File: config.mk
export PLATFORM = ihp-sg13g2
export DESIGN_NAME = comm_tx_framer
export DESIGN_NICKNAME = d
export VERILOG_FILES = /design/src/rtl/comm_pkg.sv /design/src/rtl/comm_tx_framer.sv
export SDC_FILE = /design/constraint.sdc
export NUM_CORES = 1
export LEC_CHECK = 0
export BUFFER_PORTS_ARGS = -buffer_cell sg13g2_buf_2
export CORE_ASPECT_RATIO = 0.6
export CORE_MARGIN = 20
export CORE_UTILIZATION = 45
export DETAILED_ROUTE_END_ITERATION = 16
export PLACE_DENSITY = 0.68
export SLEW_MARGIN = 20
export SYNTH_ARGS = -nofsm -noshare
export SYNTH_HDL_FRONTEND = slang
export SYNTH_SLANG_ARGS = --single-unit
export TNS_END_PERCENT = 20
File: constraint.sdc
create_clock -name clk -period 2.3 [get_ports clk]
set_input_delay 0.46 -clock clk [delete_from_list [all_inputs] [get_ports clk]]
set_output_delay 0.46 -clock clk [all_outputs]
set_load 0.05 [all_outputs]
File: src/rtl/comm_pkg.sv
// Shared message-type constants, payload limits and framer state encoding.
// Define COMM_TX_CHECKSUM_EN to append an XOR checksum byte to every frame.
package comm_pkg;

  localparam logic [7:0] MSG_SYS_RESET = 8'h01;
  localparam logic [7:0] MSG_READ_REG  = 8'h02;
  localparam logic [7:0] MSG_WRITE_REG = 8'h03;
  localparam logic [7:0] MSG_READ_RAM  = 8'h04;
  localparam logic [7:0] MSG_WRITE_RAM = 8'h05;

  localparam logic [7:0] MAX_PAYLOAD_PLAIN = 8'd254;
  localparam logic [7:0] MAX_PAYLOAD_CSUM  = 8'd253;

`ifdef COMM_TX_CHECKSUM_EN
  localparam logic [7:0] MAX_PAYLOAD = MAX_PAYLOAD_CSUM;
  // Length byte counts type + payload + checksum.
  localparam logic [7:0] LEN_EXTRA   = 8'd2;
`else
  localparam logic [7:0] MAX_PAYLOAD = MAX_PAYLOAD_PLAIN;
  localparam logic [7:0] LEN_EXTRA   = 8'd1;
`endif

  typedef enum logic [2:0] {
    S_IDLE    = 3'd0,
    S_LEN     = 3'd1,
    S_TYPE    = 3'd2,
    S_PAYLOAD = 3'd3,
    S_WAIT    = 3'd4
`ifdef COMM_TX_CHECKSUM_EN
    ,S_CSUM   = 3'd5
`endif
  } tx_state_e;

endpackage

File: src/rtl/comm_tx_framer.sv
// Builds length/type/payload frames and feeds them byte-by-byte to a UART
// transmitter. Optional trailing XOR checksum under COMM_TX_CHECKSUM_EN.
module comm_tx_framer
  import comm_pkg::*;
#(
  parameter int GUARD_CYCLES = 2
) (
  input  logic       clk,
  input  logic       reset_n,
  input  logic       req_valid,
  output logic       req_ready,
  input  logic [7:0] req_type,
  input  logic [7:0] req_len,
  input  logic       pl_valid,
  output logic       pl_ready,
  input  logic [7:0] pl_data,
  output logic [7:0] tx_data,
  output logic       send_data,
  input  logic       busy,
  output logic       frame_done,
  output logic       req_err
);

`ifdef COMM_TX_CHECKSUM_EN
  localparam tx_state_e AFTER_PAYLOAD = S_CSUM;
`else
  localparam tx_state_e AFTER_PAYLOAD = S_IDLE;
`endif
  localparam logic [3:0] GUARD_INIT = GUARD_CYCLES[3:0];

  tx_state_e  state_q, state_d;
  tx_state_e  ret_q, ret_d;
  logic [7:0] type_q, type_d;
  logic [7:0] cnt_q, cnt_d;
  logic [3:0] guard_q, guard_d;
  logic [7:0] tx_data_q, tx_data_d;
  logic       send_q, send_d;
  logic       err_q, err_d;
`ifdef COMM_TX_CHECKSUM_EN
  logic [7:0] csum_q, csum_d;
`endif

  always_ff @(posedge clk or negedge reset_n) begin
    if (!reset_n) begin
      state_q   <= S_IDLE;
      ret_q     <= S_IDLE;
      type_q    <= 8'h00;
      cnt_q     <= 8'h00;
      guard_q   <= 4'h0;
      tx_data_q <= 8'h00;
      send_q    <= 1'b0;
      err_q     <= 1'b0;
`ifdef COMM_TX_CHECKSUM_EN
      csum_q    <= 8'h00;
`endif
    end else begin
      state_q   <= state_d;
      ret_q     <= ret_d;
      type_q    <= type_d;
      cnt_q     <= cnt_d;
      guard_q   <= guard_d;
      tx_data_q <= tx_data_d;
      send_q    <= send_d;
      err_q     <= err_d;
`ifdef COMM_TX_CHECKSUM_EN
      csum_q    <= csum_d;
`endif
    end
  end

  always_comb begin
    state_d    = state_q;
    ret_d      = ret_q;
    type_d     = type_q;
    cnt_d      = cnt_q;
    guard_d    = guard_q;
    tx_data_d  = tx_data_q;
    send_d     = 1'b0;
    err_d      = 1'b0;
    pl_ready   = 1'b0;
    frame_done = 1'b0;
`ifdef COMM_TX_CHECKSUM_EN
    csum_d     = csum_q;
`endif
    unique case (state_q)
      S_IDLE: begin
        if (req_valid) begin
          if (req_len > MAX_PAYLOAD) begin
            err_d = 1'b1;
          end else begin
            state_d = S_LEN;
            type_d  = req_type;
            cnt_d   = req_len;
          end
        end
      end
      S_LEN: begin
        if (!busy) begin
          tx_data_d = cnt_q + LEN_EXTRA;
          send_d    = 1'b1;
          guard_d   = GUARD_INIT;
          ret_d     = S_TYPE;
          state_d   = S_WAIT;
        end
      end
      S_TYPE: begin
        if (!busy) begin
          tx_data_d = type_q;
          send_d    = 1'b1;
          guard_d   = GUARD_INIT;
          ret_d     = (cnt_q != 8'd0) ? S_PAYLOAD : AFTER_PAYLOAD;
          state_d   = S_WAIT;
`ifdef COMM_TX_CHECKSUM_EN
          csum_d    = type_q;
`endif
        end
      end
      S_PAYLOAD: begin
        // cnt_q holds the number of payload bytes still to send.
        if (pl_valid && !busy) begin
          pl_ready  = 1'b1;
          tx_data_d = pl_data;
          send_d    = 1'b1;
          guard_d   = GUARD_INIT;
          cnt_d     = cnt_q - 8'd1;
          ret_d     = (cnt_q == 8'd1) ? AFTER_PAYLOAD : S_PAYLOAD;
          state_d   = S_WAIT;
`ifdef COMM_TX_CHECKSUM_EN
          csum_d    = csum_q ^ pl_data;
`endif
        end
      end
`ifdef COMM_TX_CHECKSUM_EN
      S_CSUM: begin
        if (!busy) begin
          tx_data_d = csum_q;
          send_d    = 1'b1;
          guard_d   = GUARD_INIT;
          ret_d     = S_IDLE;
          state_d   = S_WAIT;
        end
      end
`endif
      S_WAIT: begin
        // busy from the UART lags send_data, so it is ignored during the guard.
        if (guard_q != 4'd0) begin
          guard_d = guard_q - 4'd1;
        end else if (!busy) begin
          state_d    = ret_q;
          frame_done = (ret_q == S_IDLE);
        end
      end
      default: state_d = S_IDLE;
    endcase
  end

  assign req_ready = (state_q == S_IDLE);
  assign tx_data   = tx_data_q;
  assign send_data = send_q;
  assign req_err   = err_q;

endmodule

==> run metrics, run 1 <==
top post-synthesis cells by area sg13g2_dfrbpq_1, sg13g2_o21ai_1, sg13g2_mux2_1; total gr overflow 0; post-route cell area slightly above 4000 sq um; clock transition at the registers of the reported paths 0.04 ns; worst hold-check path type register to register; total detailed-routing wirelength 7010 microns; Overall Global Routing Usage just under 6%; wire per inst 24.8 microns; nets 309; Layout Cells excl Fill 283; First-pass DRT Iterations 4; clock insertion delay at the later pin of the skew report 0.23 ns; arrival time reported for the critical path endpoint ~1.2 ns; Fin Setup TNS 0 ns; DRT iter0 DRCs 75; endpoints failing setup 0; initial antenna violation count 0; timing-limited maximum frequency 588 MHz; count of inserted antenna diode cells 0; critical path endpoint category output pin; largest fanout on the critical path 8; deepest clock path buffer count 2; number of buffers inserted during clock tree synthesis 9; sequential cell area 1710 sq um; worst slew margin relative to its limit 87.7%; mean cell area of the mapped netlist 16.3 sq um; clock sink count 35; effective utilization at floorplan around 50%; number of gates resized after CTS 0; buffers inserted during post-CTS setup optimization 0; number of global-route vias before repair 1769; Gate Count Post-Synth 222; number of endpoints with negative hold slack in the final report 0; Post-Synthesis Net Count between 200 and 300; boundary pin count between 40 and 50; tap cells 0; cell area reported after detailed placement 3940 sq um; count of input and output buffers 41; number of levels the H-tree was split into 3; Tightest Pin Transition 0.307 ns; cell at the root of the clock tree sg13g2_buf_4; fin crit period 1.70 ns; max-capacitance violation count 0; Die Height between 100 and 150 microns; outcome finished clean; unrepaired setup endpoints after global routing no; max-slew violation count 0; # fillers 440; Vias between 1500 and 2000; share of final-layout standard cells stronger than drive strength 1 19.4%; DP Cell Count 269; area of the multi-input gates 1650 sq um; global placer's final weighted congestion around 0.54; DRT antenna net count 0; detailed-placement wirelength estimate about 5600 microns; width of the die 156 microns; cell type with the highest aggregate area in the netlist sg13g2_dfrbpq_1; most frequent standard cell in the layout excluding fill and tap cells sg13g2_buf_2; Max Clock Skew 0.00648 ns; largest net degree at the start of global routing 9; wire length of the first global-routing pass 11000 microns; post-route DRC violation count 0; number of hold buffers added after CTS 0; Synth-to-Final Area Change 13.0%; Leakage Power 0.225 uW; number of vias per cell 6.01; Req. time, crit path 1.84 ns; post-synthesis register bit count 35; area of the die roughly 17000 sq um; max-fanout violation count 0; startpoint types register; Final Cycle Share 73.9%; worst voltage drop across the vdd grid 21.0 mV; sequential share of the synthesized area 47.3%; CTS tree built; leading cell types in the layout, fill and taps excluded sg13g2_buf_2, sg13g2_dfrbpq_1, sg13g2_o21ai_1; top cell type's share of synthesized area 47.3%; number of distinct library cell variants in the gate-level netlist after synthesis 30; standard-cell row count 17; mapped cell area 3620 sq um; critical path class register to output pin; power density relative to cell area 598 nW/um^2; area of the placeable core between 7000 and 8000 sq um; yosys synthesis warning count 1
## cell usage after synthesis
cell type,n
sg13g2_a21o_1,3
sg13g2_a21oi_1,17
sg13g2_a221oi_1,1
sg13g2_a22oi_1,5
sg13g2_and2_1,3
sg13g2_buf_1,4
sg13g2_buf_16,1
sg13g2_buf_2,5
sg13g2_buf_4,1
sg13g2_buf_8,3
sg13g2_dfrbpq_1,35
sg13g2_inv_1,9
sg13g2_mux2_1,13
sg13g2_nand2_1,26
sg13g2_nand2_2,3
sg13g2_nand2b_1,8
sg13g2_nand3_1,8
sg13g2_nand3b_1,4
sg13g2_nand4_1,4
sg13g2_nor2_1,11
sg13g2_nor2_2,1
sg13g2_nor2b_1,6
sg13g2_nor3_1,10
sg13g2_nor3_2,1
sg13g2_nor4_1,2
sg13g2_o21ai_1,27
sg13g2_or2_1,1
sg13g2_or3_1,2
sg13g2_xnor2_1,5
sg13g2_xor2_1,3
## per-layer routing
layer / share of wire [%] / global-route usage (%) / routed length [microns]
Metal2: 44 / 12.7 / 3120
Metal3: 54 / 11.2 / 3800
Metal4: 1.4 / 0 / 95
Metal5: 0 / 0 / 0
## power by group
part	internal, uW	total (uW)	switching [uW]
Sequential	1170	1310	142
Clock	150	299	149
Combinational	352	839	487
## through the flow
stage	hold slack (ns)	setup slack, ns	utilization (%)	power (uW)
after floorplan	0.269	0.576	-	1980
after global placement	0.280	0.714	52.9	2150
after detailed placement	0.279	0.682	52.9	2170
after CTS	0.290	0.597	55.1	2460
after global routing	0.303	0.496	55.1	2600
final	0.288	0.601	55.1	2450
## flip-flops by register name, indices dropped and copies added (netlist names)
| name | cells |
|---|---|
| state_q | 3 |
| send_data | 1 |
| ret_q | 2 |
| guard_q | 4 |
| req_err | 1 |
| cnt_q | 8 |
| type_q | 8 |
| tx_data | 8 |
## worst max-delay path, cell delays in order, from the launching register on
cell and delay [ns]:
sg13g2_dfrbpq_1 0.25, sg13g2_nor2_1 0.11, sg13g2_nand2_1 0.19, sg13g2_nor2b_1 0.15, sg13g2_inv_1 0.06, sg13g2_nor3_1 0.08
sg13g2_buf_2 0.17
## cell families after synthesis
family	share of synthesized area [%]
AND/OR/NAND/NOR	22.0
XOR/XNOR	3.20
AO/OA/AOI/OAI	14.0
flip-flops	47.3
multiplexers	6.51
buffers and inverters	7.01
## final timing paths
kind,start,endpoint,slack [ns],cells after the start
max,state_q[0],frame_done,0.60,6
min,tx_data[1],tx_data[1],0.29,2
max reg2reg,state_q[0],cnt_q[6],0.84,8
min reg2reg,tx_data[1],tx_data[1],0.29,2
max in group asynchronous,reset_n,cnt_q[0],1.27,3
min in group asynchronous,reset_n,tx_data[4],0.47,1
## area by class of cell
type                    count  share of cell area [%]
clock buffers               9                    3.19
clock inverters             5                   0.665
inverters                   9                    1.20
multi-input cells         164                    40.4
flip-flops and latches     35                    41.9
repair buffers             61                    12.6
(Power assumes the default switching activity.)
==> run 2, diff against run 1 <==
--- a/config.mk
+++ b/config.mk
@@ -10,7 +10,7 @@
 export CORE_MARGIN = 20
 export CORE_UTILIZATION = 45
 export DETAILED_ROUTE_END_ITERATION = 16
-export PLACE_DENSITY = 0.68
+export PLACE_DENSITY = 0.7
 export SLEW_MARGIN = 20
 export SYNTH_ARGS = -nofsm -noshare
 export SYNTH_HDL_FRONTEND = slang
==> constraint.sdc (replaced) <==
create_clock -name clk -period 1.5 [get_ports clk]
set_input_delay 0.3 -clock clk [delete_from_list [all_inputs] [get_ports clk]]
set_output_delay 0.3 -clock clk [all_outputs]
set_load 0.05 [all_outputs]
==> run 2 against run 1 <==
Register-to-register slack lost 0.66 ns. Utilization up 1.1 points. Sequential share of layout area shrank 0.65 points. Design area increased by 2.0%. Power increased by 56%. Clock skew rose by 0.0011 ns.
==> run metrics, run 2 (synthesis results as in run 1) <==
effective utilization at floorplan 48.7% (unchanged); count of input and output buffers 41 (unchanged); unrepaired setup endpoints after global routing no; number of vias per cell 5.76 (-4.2%); number of levels the H-tree was split into 3 (unchanged); fin crit period 1.40 ns; Layout Cells excl Fill 288 (+1.8%); nets 314 (+1.6%); # fillers 433 (-1.6%); leading cell types in the layout, fill and taps excluded sg13g2_buf_2, sg13g2_dfrbpq_1, sg13g2_o21ai_1; area of the die 17100 sq um (unchanged); Req. time, crit path 1.20 ns (-0.64 ns); First-pass DRT Iterations 4 (unchanged); detailed-placement wirelength estimate 5510 microns (-2.0%); Tightest Pin Transition 0.297 ns (-0.0105 ns); total power 3810 uW (+56%); Synth-to-Final Area Change 15.2%; standard-cell row count 17 (unchanged); max-slew violation count 0 (unchanged); deepest clock path buffer count 2 (unchanged); timing-limited maximum frequency 715 MHz; power density relative to cell area 913 nW/um^2 (+53%); clock insertion delay at the later pin of the skew report 0.23 ns (about the same); total detailed-routing wirelength 6900 microns (-1.6%); Final Cycle Share 93.3%; DP Cell Count 272 (+1.1%); cell at the root of the clock tree sg13g2_buf_4; post-route DRC violation count 0 (unchanged); clock transition at the registers of the reported paths 0.04 ns (about the same); worst hold-check path type input port to register; DRT antenna net count 0 (unchanged); CTS tree built; Worst R2R Setup Slack 0.18 ns (-0.66 ns); most frequent standard cell in the layout excluding fill and tap cells sg13g2_buf_2; critical path endpoint category output pin; Leakage Power 0.222 uW (-1.2%); Vias 1658 (-2.5%); boundary pin count 42 (unchanged); number of global-route vias before repair 1778 (+0.51%); pre-CTS WS 0.184 ns (-0.497 ns); hold path startpoint req_valid; worst reg-to-reg path cell count 7 (-1); final core utilization 56.2% (+1.1 points); outcome finished clean; post-layout worst setup margin 0.101 ns (-0.500 ns); clock sink count 35 (unchanged); hold worst-path end req_err; endpoints failing setup 0 (unchanged); largest fanout on the critical path 5 (-3); Die Height 110 microns (unchanged); largest net degree at the start of global routing 9 (unchanged); Max Clock Skew 0.00760 ns (+0.00111 ns); worst voltage drop across the vdd grid 11.7 mV (-45%); number of buffers inserted during clock tree synthesis 9 (unchanged); wire per inst 24.0 microns (-3.3%); DRT iter0 DRCs 50 (-33%); Fin Setup TNS 0 ns (unchanged); area of the placeable core 7430 sq um (unchanged); max-fanout violation count 0 (unchanged); count of inserted antenna diode cells 0 (unchanged); worst slew margin relative to its limit 88.2% (+0.42 points); number of cells on the worst hold path 3 (+1); Overall Global Routing Usage 5.69% (-0.26 points); wire length of the first global-routing pass 10600 microns (-4.0%); tap cells 0 (unchanged); global placer's final weighted congestion 0.542 (+0.20%); reg-to-reg critical path startpoint state_q[1]; width of the die 156 microns (unchanged); arrival time reported for the critical path endpoint 1.10 ns (-0.14 ns); initial antenna violation count 0 (unchanged); startpoint types register; number of endpoints with negative hold slack in the final report 0 (unchanged); total gr overflow 0 (unchanged); number of hold buffers added after CTS 0 (unchanged); r2r endpoint cnt_q[5]; critical path class register to output pin; max-capacitance violation count 0 (unchanged); share of final-layout standard cells stronger than drive strength 1 24.0% (+4.5 points)
[run 2: final cells by class]
class	instances	area [sq um]	area share, %
flip-flops and latches	35	1720	41.2
multi-input cells	164	1670	40.0
repair buffers	66	577	13.8
clock buffers	9	131	3.13
inverters	9	49.0	1.17
clock inverters	5	27.2	0.652
[run 2: how the worst max path moves through the flow]
| stage | from | end | slack, ns | cells after the start |
|---|---|---|---|---|
| after global routing | guard_q[1] | frame_done | 0.003 | 6 |
| after global placement | busy | frame_done | 0.17 | 7 |
| after detailed placement | busy | frame_done | 0.18 | 7 |
| after floorplan | state_q[0] | frame_done | 0.09 | 6 |
| final | state_q[0] | frame_done | 0.10 | 7 |
| after CTS | state_q[0] | frame_done | 0.004 | 7 |
[run 2: layer usage]
layer | wire, microns | global-route usage (%)
Metal2 | 3080 | 11.1
Metal3 | 3780 | 11.5
Metal4 | 42 | 0
Metal5 | 0 | 0
[run 2: metrics by stage]
step / hold WS, ns / instance area, sq um
3_5_place_dp: 0.278 / 3970
6_report: 0.247 / 4170
5_1_grt: 0.226 / 4170
3_3_place_gp: 0.277 / 3970
2_1_floorplan: 0.269 / 3620
4_1_cts: 0.241 / 4140
[run 2: worst max-delay path, cell delays in order, from the launching register on]
cell and delay, ns:
sg13g2_dfrbpq_2 0.21, sg13g2_buf_2 0.10, sg13g2_nor2_1 0.10, sg13g2_nand2_2 0.08, sg13g2_nor2b_2 0.08, sg13g2_inv_1 0.04
sg13g2_nor3_1 0.10, sg13g2_buf_4 0.16
[run 2: timing repair]
item / CTS / global route
pin swaps: 0 / 2
gates resized for setup: 2 / 7
setup buffers: 0 / 2
setup endpoints to repair: 1 / 1
[run 2: report_power, final]
part,internal [uW],switching [uW]
Clock,230,228
Combinational,570,756
Sequential,1800,231
Total,2590,1210
==> run 3, diff against run 2 <==
--- a/config.mk
+++ b/config.mk
@@ -6,11 +6,13 @@
 export NUM_CORES = 1
 export LEC_CHECK = 0
 export BUFFER_PORTS_ARGS = -buffer_cell sg13g2_buf_2
+export CELL_PAD_IN_SITES_DETAIL_PLACEMENT = 1
+export CELL_PAD_IN_SITES_GLOBAL_PLACEMENT = 1
 export CORE_ASPECT_RATIO = 0.6
 export CORE_MARGIN = 20
-export CORE_UTILIZATION = 45
+export CORE_UTILIZATION = 40
 export DETAILED_ROUTE_END_ITERATION = 16
-export PLACE_DENSITY = 0.7
+export PLACE_DENSITY_LB_ADDON = 0.1
 export SLEW_MARGIN = 20
 export SYNTH_ARGS = -nofsm -noshare
 export SYNTH_HDL_FRONTEND = slang
==> run 3 against run 2 <==
Clock power is essentially flat. Utilization shrank 6.0 points. Die area grew 8.5%. Power shrank 0.24%. Sequential power is essentially flat. Clock skew shrank 0.0019 ns. Final cell count grew 1.4%. Sequential share of layout area shrank 0.097 points. Global-route usage grew 0.46 points. Design area grew 0.13%. Critical path type unchanged.
==> run metrics, run 3 (synthesis results as in run 1) <==
outcome finished clean; clock sink count 35 (unchanged); share of final-layout standard cells stronger than drive strength 1 20.5% (-3.4 points); clock insertion delay at the later pin of the skew report 0.23 ns (about the same); max-slew violation count 0 (unchanged); total detailed-routing wirelength 7840 microns (+14%); area of the die 18500 sq um (+8.5%); Hold WS 0.241 ns (-0.00552 ns); worst slew margin relative to its limit 87.7% (-0.49 points); critical path class register to output pin; width of the die 163 microns (+4.5%); effective utilization at floorplan 43.5% (-5.2 points); number of buffers inserted during clock tree synthesis 9 (unchanged); First-pass DRT Iterations 4 (unchanged); number of vias per cell 5.99 (+4.0%); worst hold-check path type input port to register; Synth-to-Final Area Change 15.4%; DRT antenna net count 0 (unchanged); worst reg-to-reg path cell count 6 (-1); power density relative to cell area 909 nW/um^2 (-0.37%); standard-cell row count 18 (+1); CTS tree built; critical path endpoint category output pin; DRT iter0 DRCs 72 (+44%); total gr overflow 0 (unchanged); Layout Cells excl Fill 292 (+1.4%); Vias 1748 (+5.4%); area of the placeable core 8330 sq um (+12%); number of global-route vias before repair 1997 (+12%); number of cells on the worst hold path 3 (unchanged); Req. time, crit path 1.20 ns (about the same); leading cell types in the layout, fill and taps excluded sg13g2_buf_2, sg13g2_dfrbpq_1, sg13g2_buf_1; max-capacitance violation count 0 (unchanged); deepest clock path buffer count 2 (unchanged); arrival time reported for the critical path endpoint 1.10 ns (about the same); detailed-placement wirelength estimate 6360 microns (+15%); count of inserted antenna diode cells 0 (unchanged); most frequent standard cell in the layout excluding fill and tap cells sg13g2_buf_2; Metal4 WL post-DR 25 microns (-40%); DP Cell Count 275 (+1.1%); endpoints failing setup 0 (unchanged); Die Height 114 microns (+3.9%); Routed Metal3 length 4160 microns (+10%); fin crit period 1.40 ns (+0.00261 ns); worst voltage drop across the vdd grid 8.15 mV (-30%); number of levels the H-tree was split into 3 (unchanged); clock transition at the registers of the reported paths 0.04 ns (about the same); initial antenna violation count 0 (unchanged); post-route DRC violation count 0 (unchanged); # fillers 592 (+37%); startpoint types register; Overall Global Routing Usage 6.16% (+0.46 points); max-fanout violation count 0 (unchanged); count of input and output buffers 41 (unchanged); timing-limited maximum frequency 713 MHz (-0.19%); Max Clock Skew 0.00567 ns (-0.00193 ns); wire per inst 26.9 microns (+12%); largest fanout on the critical path 5 (unchanged); largest net degree at the start of global routing 9 (unchanged); cell at the root of the clock tree sg13g2_buf_4; Metal2 wire length 3660 microns (+19%); global placer's final weighted congestion 0.521 (-3.9%); sequential cell area 1720 sq um (-0.11%); nets 318 (+1.3%); Leakage Power 0.252 uW (+14%); slowest stage delay, CP 0.21 ns (about the same); cell breakdown of the critical path nor3_2, and2_1, nor2b_2, inv_1, nor3_1, buf_4; Tightest Pin Transition 0.309 ns (+0.0124 ns); number of endpoints with negative hold slack in the final report 0 (unchanged); number of hold buffers added after CTS 0 (unchanged); slowest library cell on the worst path sg13g2_dfrbpq_2; boundary pin count 42 (unchanged); tap cells 0 (unchanged); Final Cycle Share 93.4% (+0.17 points); area of the multi-input gates 1670 sq um (-0.22%); wire length of the first global-routing pass 12400 microns (+17%)
==> run 3: cell types whose count changed in the layout (fill, tap and decap cells not counted) <==
cell,change
sg13g2_buf_1,+11
sg13g2_nand2_1,+1
sg13g2_nand2_2,-1
sg13g2_buf_2,-6
sg13g2_dfrbpq_2,-1
sg13g2_dfrbpq_1,+1
sg13g2_buf_4,-1
==> run 3: routing by layer <==
layer / vias to the layer above / share of wire, % / GRT usage (%)
Metal5: - / 0 / 0
Metal1: 929 / - / -
Metal2: 810 / 47 / 13.0
Metal4: 0 / 0.32 / 0
Metal3: 9 / 53 / 11.7
==> run 3: final timing paths <==
path                             from         end  slack, ns
max                        guard_q[2]  frame_done        0.1
min                         req_valid     req_err       0.24
max reg2reg                state_q[1]    cnt_q[3]       0.24
min reg2reg                tx_data[4]  tx_data[4]       0.28
max in group asynchronous     reset_n  tx_data[0]       0.89
min in group asynchronous     reset_n  state_q[2]       0.32
==> run 3: area by class of cell <==
class | count | area share, %
Inverter | 9 | 1.17
Sequential cell | 35 | 41.1
Clock buffer | 9 | 3.13
Multi-Input combinational cell | 164 | 39.8
Clock inverter | 5 | 0.651
Timing Repair Buffer | 70 | 14.1
==> run 3: critical path, delay by kind of cell (launching register included) <==
kind                   cells  cell delay, ns
buffers and inverters      2            0.20
DFF                        1            0.21
and+or+nand+nor            4            0.46
==> run 3: through the flow <==
step                      instance area (sq um)  setup slack, ns  setup TNS [ns]  total power, uW  utilization [%]
after CTS                                  4150           0.0314               0             3830             49.9
after global routing                       4180         -0.00818        -0.00818             4040             50.2
after global placement                     3980            0.213               0             3320             47.8
after detailed placement                   3980            0.168               0             3350             47.8
after floorplan                            3620           0.0856               0             3040                -
final                                      4180           0.0983               0             3800             50.2
==> run 3: power by group <==
part	internal (uW)	switching [uW]
registers	1790	234
clock network	229	225
logic	556	763
total	2580	1220
==> run 3: repair_timing <==
action | 4_1_cts | 5_1_grt
pin swaps | 0 | 2
endpoints found under the hold margin | 0 | 0
setup buffers | 0 | 3
setup endpoints to repair | 1 | 1
gates resized for setup | 3 | 3
